File: config.mk
export PLATFORM = ihp-sg13g2
export DESIGN_NAME = click_classifier
export DESIGN_NICKNAME = d
export VERILOG_FILES = /design/src/rtl/click_classifier.sv
export SDC_FILE = /design/constraint.sdc
export NUM_CORES = 1
export LEC_CHECK = 0
export ABC_AREA = 1
export BUFFER_PORTS_ARGS = -buffer_cell sg13g2_buf_1
export CORE_MARGIN = 20
export CORE_UTILIZATION = 66
export CTS_BUF_LIST = sg13g2_buf_4
export DETAILED_ROUTE_END_ITERATION = 16
export GPL_TIMING_DRIVEN = 0
export PLACE_DENSITY = 0.88
export REMOVE_ABC_BUFFERS = 1
export SYNTH_ARGS = -nofsm -noshare
export SYNTH_HDL_FRONTEND = slang
export SYNTH_SLANG_ARGS = --single-unit
File: constraint.sdc
create_clock -name clk -period 2.21 [get_ports clk]
set_input_delay 0.3315 -clock clk [delete_from_list [all_inputs] [get_ports clk]]
set_output_delay 0.3315 -clock clk [all_outputs]
set_load 0.01 [all_outputs]
File: src/rtl/click_classifier.sv
// Groups one-cycle press pulses from the debounce stage into bursts and reports
// each burst as a single, double or triple click once it closes.
module click_classifier #(
  parameter logic [31:0] WINDOW     = 32'd1 << 22,
  parameter int unsigned MAX_CLICKS = 3
) (
  input  logic       clk,
  input  logic       rst,
  input  logic       pulse,
  output logic       event_valid,
  output logic [1:0] click_count,
  output logic       busy
);

  typedef enum logic {
    IDLE,
    COUNTING
  } state_t;

  localparam logic [31:0] TIMER_LAST = WINDOW - 32'd1;
  localparam logic [1:0]  LIMIT      = 2'(MAX_CLICKS);

  state_t      state, state_next;
  logic [1:0]  cnt, cnt_next;
  logic [31:0] timer, timer_next;
  logic        event_next;
  logic [1:0]  count_next;

  // NOTE: every output of this block gets a default first, so no path can
  // leave one unassigned and infer a latch.
  always_comb begin
    state_next = state;
    cnt_next   = cnt;
    timer_next = timer;
    event_next = 1'b0;
    count_next = click_count;
    case (state)
      IDLE: begin
        if (pulse) begin
          cnt_next   = 2'd1;
          timer_next = '0;
          if (LIMIT == 2'd1) begin
            event_next = 1'b1;
            count_next = 2'd1;
          end else begin
            state_next = COUNTING;
          end
        end
      end
      COUNTING: begin
        // A pulse on the timeout edge is checked first, so it extends the burst.
        if (pulse) begin
          if (cnt + 2'd1 == LIMIT) begin
            event_next = 1'b1;
            count_next = LIMIT;
            state_next = IDLE;
          end else begin
            cnt_next   = cnt + 2'd1;
            timer_next = '0;
          end
        end else if (timer == TIMER_LAST) begin
          event_next = 1'b1;
          count_next = cnt;
          state_next = IDLE;
        end else begin
          timer_next = timer + 32'd1;
        end
      end
      default: state_next = IDLE;
    endcase
  end

  // NOTE: state registers use non-blocking assignments so every flop samples
  // the values from before the edge, independent of statement order.
  always_ff @(posedge clk or posedge rst) begin
    if (rst) begin
      state       <= IDLE;
      cnt         <= '0;
      timer       <= '0;
      event_valid <= 1'b0;
      click_count <= '0;
    end else begin
      state       <= state_next;
      cnt         <= cnt_next;
      timer       <= timer_next;
      event_valid <= event_next;
      click_count <= count_next;
    end
  end

  assign busy = (state == COUNTING);

endmodule

==> flow_summary.yaml, run 1 <==
status:
  status: "finished, final reports clean"
sta:
  fin_tns_setup_ns: 0
  relSlewSlack_pct: 88.8
  worst_pin_slew_ns: 0.281
  hold_viol: 0
  finalMaxSlewViolations: 0
  fin_worst_skew_ns: 0.00387
  rsz0062_at_grt: "no"
  min_period_ns: 1.75
  drv_fanout: 0
  setup_slack_ns: 0.464
  post-route-period-util_pct: 79.0
  setup_violations: 0
  max_freq_mhz: 573
critical_path:
  crit_path_max_fanout: 8
  cpPeakStageDelay_ns: 0.26
  reg2reg_depth: 13
  r2r-start: "timer[0]"
  cp_slowest_cell: "nand4_1"
  cp-start-kind: "flip-flop"
  worstPathBufferInverterCount: 4
  path_cells: "nand2_2 > inv_2 > nand2_2 > nor3_2 > nand4_1 > a21oi_1 > buf_1 > buf_1 > nor2_1 > nand2_1 > inv_1 > nor2_1 > nor3_1"
  cp_data_arrival_time_ns: 1.84
  rr_endpoint: "timer[4]"
  crit_required_ns: 2.31
  critPathCaptureType: "flip-flop"
  ff2ff_setup_slack_ns: 0.46
  worstSetupPathType: "reg -> reg"
  path_delay_family: "simple AND/OR/NAND/NOR gates"
detailed_routing:
  routed-wl-metal4_um: 234
  metal3WireLength_um: 2060
  wl_um: 5290
  vias: 1594
  route.detailed.drc: 0
  viasPerCell: 6.38
  first_iter_violations: 83
  drt-metal2-wl_um: 3000
  wl_per_cell_um: 21.1
  ant_nets: 0
  drt-pass1-iter-count: 4
logic_synthesis:
  yosys.cell_types.count: 21
  synth_top_area_share_pct: 54.6
  synth_common_cells: "nor2_1, dfrbpq_1, nor3_1, nand2_1, inv_1"
  syn-instance-count: 224
  synth_top_cell_by_area: "dfrbpq_1"
  synth.avg_cell_area_sq_um: 15.2
  seq_area_frac_synth_pct: 54.6
  synthFlopType: "dfrbpq_1"
  yosys_warnings: 1
  syn-cell-area_sq_um: 3410
  synth_most_common_cell: "nor2_1"
  ys_ff_latch: 38
  synthTopCellsByArea: "dfrbpq_1, nor2_1, nor3_1"
clock_network:
  cts_made_buffers: 9
  path_clk_slew_ns: 0.04
  postCtsSetupBuffers: 0
  hold_buffers: 0
  numClockSinks: 38
  insertion_delay_ns: 0.22
  cts_tree: "done"
  clockBufferDepth: 2
  h-tree-depth: 3
  cts_root_buf: "buf_4"
  ctsResizeCount: 0
flow_run:
  maxCapViolCount: 0
hold_path:
  min_delay_path_depth: 2
  min_path_type: "reg -> reg"
  min_from: "click_count[1]"
  hold_path_end: "click_count[1]"
power:
  leakagePower_nw: 97.3
  p_switching_uw: 274
  clockPowerShare_pct: 20.4
  power_frac_seq_pct: 69.8
  total_power_mw: 1.48
  pwr-share-comb_pct: 9.8
  p_int_mw: 1.20
  p_per_area_nw_per_um2: 405
  sw_frac_of_total_pct: 18.5
  vdd_drop_max_v: 0.00195
placement:
  place.gp.congestion: 0.459
  post-place-ws_ns: 0.321
  port_buffers: 6
  place_area_sq_um: 3510
  dp_hpwl_um: 4030
floorplanning:
  die_w_um: 112
  start_util_pct: 70.1
  dieArea_sq_um: 12500
  die_y_um: 112
  core_area_sq_um: 4870
  rows: 18
  nWellTaps: 0
  pin_count: 7
final_layout:
  fill_cells: 194
  multiInputGateArea_sq_um: 1390
  layout.nets: 253
  drive_above_1_share_pct: 10.0
  seq_area_sq_um: 1860
  post-route-cell-area_sq_um: 3650
  area_growth_pct: 7.13
  final_util_pct: 75.1
  diodes: 0
grt:
  grt_antenna_before_repair: 0
  grt_pass1_vias: 1538
  grt_pass1_wl_um: 8860
  grt_use_total_pct: 6.46
  grt_max_degree: 9
  grt.overflow.total: 0
-- cell usage in the layout (no fill, tap or decap) --
cell type  Yosys  final
nor2_1        43     43
dfrbpq_1      38     38
nor3_1        26     26
nand2_1       25     25
inv_1         21     23
buf_1          2     18
nand3_1       13     13
a21oi_1        9      9
buf_4          1      9
o21ai_1        8      8
nor2b_1        7      7
nand2_2        6      6
nand2b_1       4      4
nand4_1        4      4
nor2_2         4      4
and3_1         3      3
and2_1         3      3
nor2b_2        2      2
inv_2          2      2
nor3_2         2      2
xnor2_1        1      1
-- how the worst max path moves through the flow --
stage	start	endpoint	depth (start not counted)
6_report	timer[0]	timer[4]	13
5_1_grt	timer[0]	timer[4]	13
4_1_cts	timer[3]	timer[4]	13
3_5_place_dp	pulse	timer[27]	12
3_3_place_gp	pulse	timer[9]	8
2_1_floorplan	pulse	timer[9]	7
-- metal layers --
layer / vias up / global-route usage (%) / share of wire (%)
Metal3: 47 / 8.89 / 39
Metal1: 806 / - / -
Metal4: 0 / 0 / 4.4
Metal2: 741 / 18.2 / 57
Metal5: - / 0 / 0
-- worst register-to-register path: cells and delay by family, from the launching register on --
kind                   cells  stage delay [ns]
and+or+nand+nor            8             0.84
buffers and inverters      4             0.45
AOI/OAI and AO/OA          1             0.11
DFF                        1             0.22
-- area by class of cell --
type,instances,area share [%]
clock buffer,9,3.57
clock inverter,2,0.298
inverter,23,3.53
multi-input combinational,160,38.1
sequential,38,50.9
timing repair buffer,18,3.57
-- metrics by stage --
step / cells / hold WS (ns)
after global routing: 250 / 0.305
after global placement: 227 / 0.279
after detailed placement: 239 / 0.281
after floorplan: 221 / 0.270
final: 250 / 0.291
after CTS: 250 / 0.294
-- cells by family (layout without fill, tap and decap cells) --
kind of cell,after synthesis,in the layout,share of synthesized area [%]
compound gates,17,17,4.52
xor+xnor,1,1,0.426
buf+inv,26,52,4.63
flops,38,38,54.6
simple gates,142,142,35.9
-- registers in the layout, indices dropped and copies added (netlist names) --
name	flops
cnt	2
busy	1
timer	32
event_valid	1
click_count	2
-- power groups by stage --
stage               Clock, mW  Sequential, mW  Combinational, mW
floorplan                   0            1.04             0.0853
global placement            0            1.04              0.127
detailed placement          0            1.04              0.146
CTS                     0.307            1.03              0.147
global route            0.333            1.03              0.162
finish                  0.302            1.03              0.145
No activity file was read; power rests on OpenSTA's default activity.
==> run 2: changes to the inputs <==
- CORE_UTILIZATION: 66 -> 56
- PLACE_DENSITY: 0.88 -> 0.79
- clock period: 2.21 -> 1.5 ns (I/O delays scaled with it)
==> run 2 against run 1 <==
  * Final cell count up 7.6%
  * Sequential power rose by 48%
  * Count of clock-buffer cells in the layout did not move
  * Flip-flop and latch count unchanged
  * Critical path type unchanged
  * Largest power group unchanged
==> flow_summary.yaml, run 2 (synthesis results as in run 1) <==
status:
  status: "finished, final reports clean"
sta:
  min_period_ns: 1.42
  max_freq_mhz: 707
  post-route-period-util_pct: 94.3
  relSlewSlack_pct: 88.3
  holdWs_ns: 0.244
  setup_violations: 0
  finalMaxSlewViolations: 0
  drv_fanout: 0
  rsz0062_at_grt: "yes"
  hold_viol: 0
  fin_tns_setup_ns: 0
  worst_pin_slew_ns: 0.294
  fin_worst_skew_ns: 0.00543
critical_path:
  path_delay_family: "simple AND/OR/NAND/NOR gates"
  cp_slowest_cell: "nor3_2"
  path_common_cell: "nand2_2"
  cp_data_arrival_time_ns: 1.52
  crit_required_ns: 1.61
  crit_path_max_fanout: 6
  worstSetupPathType: "reg -> reg"
  path_cells: "nand2_2 > nor2b_2 > nand2_2 > nor3_2 > buf_2 > nand2_2 > nor2b_2 > nand3_1 > nor3_2 > nand2_1 > nand2b_1 > nand3_1 > nand2_1"
  critPathCaptureType: "flip-flop"
  worstPathBufferInverterCount: 1
  cp-start-kind: "flip-flop"
  cpPeakStageDelay_ns: 0.20
detailed_routing:
  metal3WireLength_um: 2110
  ant_nets: 0
  first_iter_violations: 62
  wl_um: 5070
  wl_per_cell_um: 18.9
  route.detailed.drc: 0
  viasPerCell: 5.73
  drt-metal2-wl_um: 2870
  drt-pass1-iter-count: 4
  vias: 1541
  routed-wl-metal4_um: 91
final_layout:
  largest_reg_flops: 32
  layout.nets: 272
  regMostFlops: "timer"
  area_growth_pct: 13.2
  reg_top3: "timer: 32 flops, click_count: 2 flops, cnt: 2 flops"
  diodes: 0
  drive_above_1_share_pct: 15.6
  seq_area_sq_um: 1870
  layout_common_cells: "nor2_1, dfrbpq_1, buf_1, nor3_1, inv_1"
  multiInputGateArea_sq_um: 1400
  layout_commonest_cell: "nor2_1"
  fill_cells: 272
placement:
  port_buffers: 6
  dp_hpwl_um: 3560
  place.gp.congestion: 0.453
power:
  sw_frac_of_total_pct: 18.2
  p_int_mw: 1.81
  p_per_area_nw_per_um2: 572
  p_switching_uw: 402
  clockPowerShare_pct: 20.2
  pwr-share-comb_pct: 11.0
  total_power_mw: 2.21
  power_frac_seq_pct: 68.9
  leakagePower_nw: 126
  vdd_drop_max_v: 0.00378
flow_run:
  maxCapViolCount: 0
grt:
  grt_use_total_pct: 5.17
  grt_antenna_before_repair: 0
  grt.overflow.total: 0
  grt_pass1_vias: 1482
  grt_pass1_wl_um: 8110
  grt_max_degree: 9
clock_network:
  clockBufferDepth: 2
  numClockSinks: 38
  path_clk_slew_ns: 0.04
  cts_tree: "done"
  h-tree-depth: 3
  cts_root_buf: "buf_4"
  insertion_delay_ns: 0.22
  cts_made_buffers: 9
hold_path:
  min_path_type: "in -> reg"
floorplanning:
  dieArea_sq_um: 13900
  die_w_um: 118
  nWellTaps: 0
  pin_count: 7
  die_y_um: 118
  core_area_sq_um: 5580
  rows: 19
  start_util_pct: 61.1
==> run 2: through the flow <==
stage                     instance area (sq um)  setup WS (ns)  instances  util [%]
after floorplan                            3380          0.103        221         -
after global placement                     3430         -0.272        227      61.3
after global routing                       3860        -0.0368        269      69.2
final                                      3860         0.0850        269      69.2
after detailed placement                   3530         -0.314        241      63.2
after CTS                                  3740        0.00242        258      66.9
==> run 2: final timing paths <==
check,start,end,slack [ns],cells after the start
worst max-delay path,timer[3],timer[18],0.08,13
worst min-delay path,pulse,click_count[1],0.24,3
worst max register to register,timer[3],timer[18],0.08,13
worst min register to register,click_count[1],click_count[1],0.29,2
max in group asynchronous,rst,timer[10],0.63,5
min in group asynchronous,rst,timer[23],0.33,3
==> run 2: worst register-to-register path, delay by kind of cell (launching register included) <==
kind	cells	stage delay, ns
simple gates	12	0.99
flops	1	0.19
buf+inv	1	0.12
==> run 2: timing repair <==
action	CTS	global route
gates resized for setup	5	14
endpoints found under the setup margin	14	31
pin swaps	3	7
hold endpoints to repair	0	0
hold buffers	0	0
setup buffers	6	12
cloned	0	0
==> run 2: power groups by stage <==
stage | Sequential, mW | Combinational (mW) | Clock [mW]
3_5_place_dp | 1.53 | 0.211 | 0
6_report | 1.52 | 0.243 | 0.445
2_1_floorplan | 1.54 | 0.126 | 0
5_1_grt | 1.53 | 0.267 | 0.498
4_1_cts | 1.52 | 0.219 | 0.457
3_3_place_gp | 1.53 | 0.188 | 0
==> run 2: area by class of cell <==
class                           count  share of cell area, %
Inverter                           23                   3.43
Sequential cell                    38                   48.5
Clock inverter                      2                  0.282
Clock buffer                        9                   3.38
Multi-Input combinational cell    160                   36.3
Timing Repair Buffer               37                   8.13
==> run 2: per-layer routing <==
layer	vias to the layer above	GRT usage [%]	part of all wire [%]
Metal5	-	0	0
Metal3	28	8.47	42
Metal4	0	0	1.8
Metal1	851	-	-
Metal2	662	12.7	57
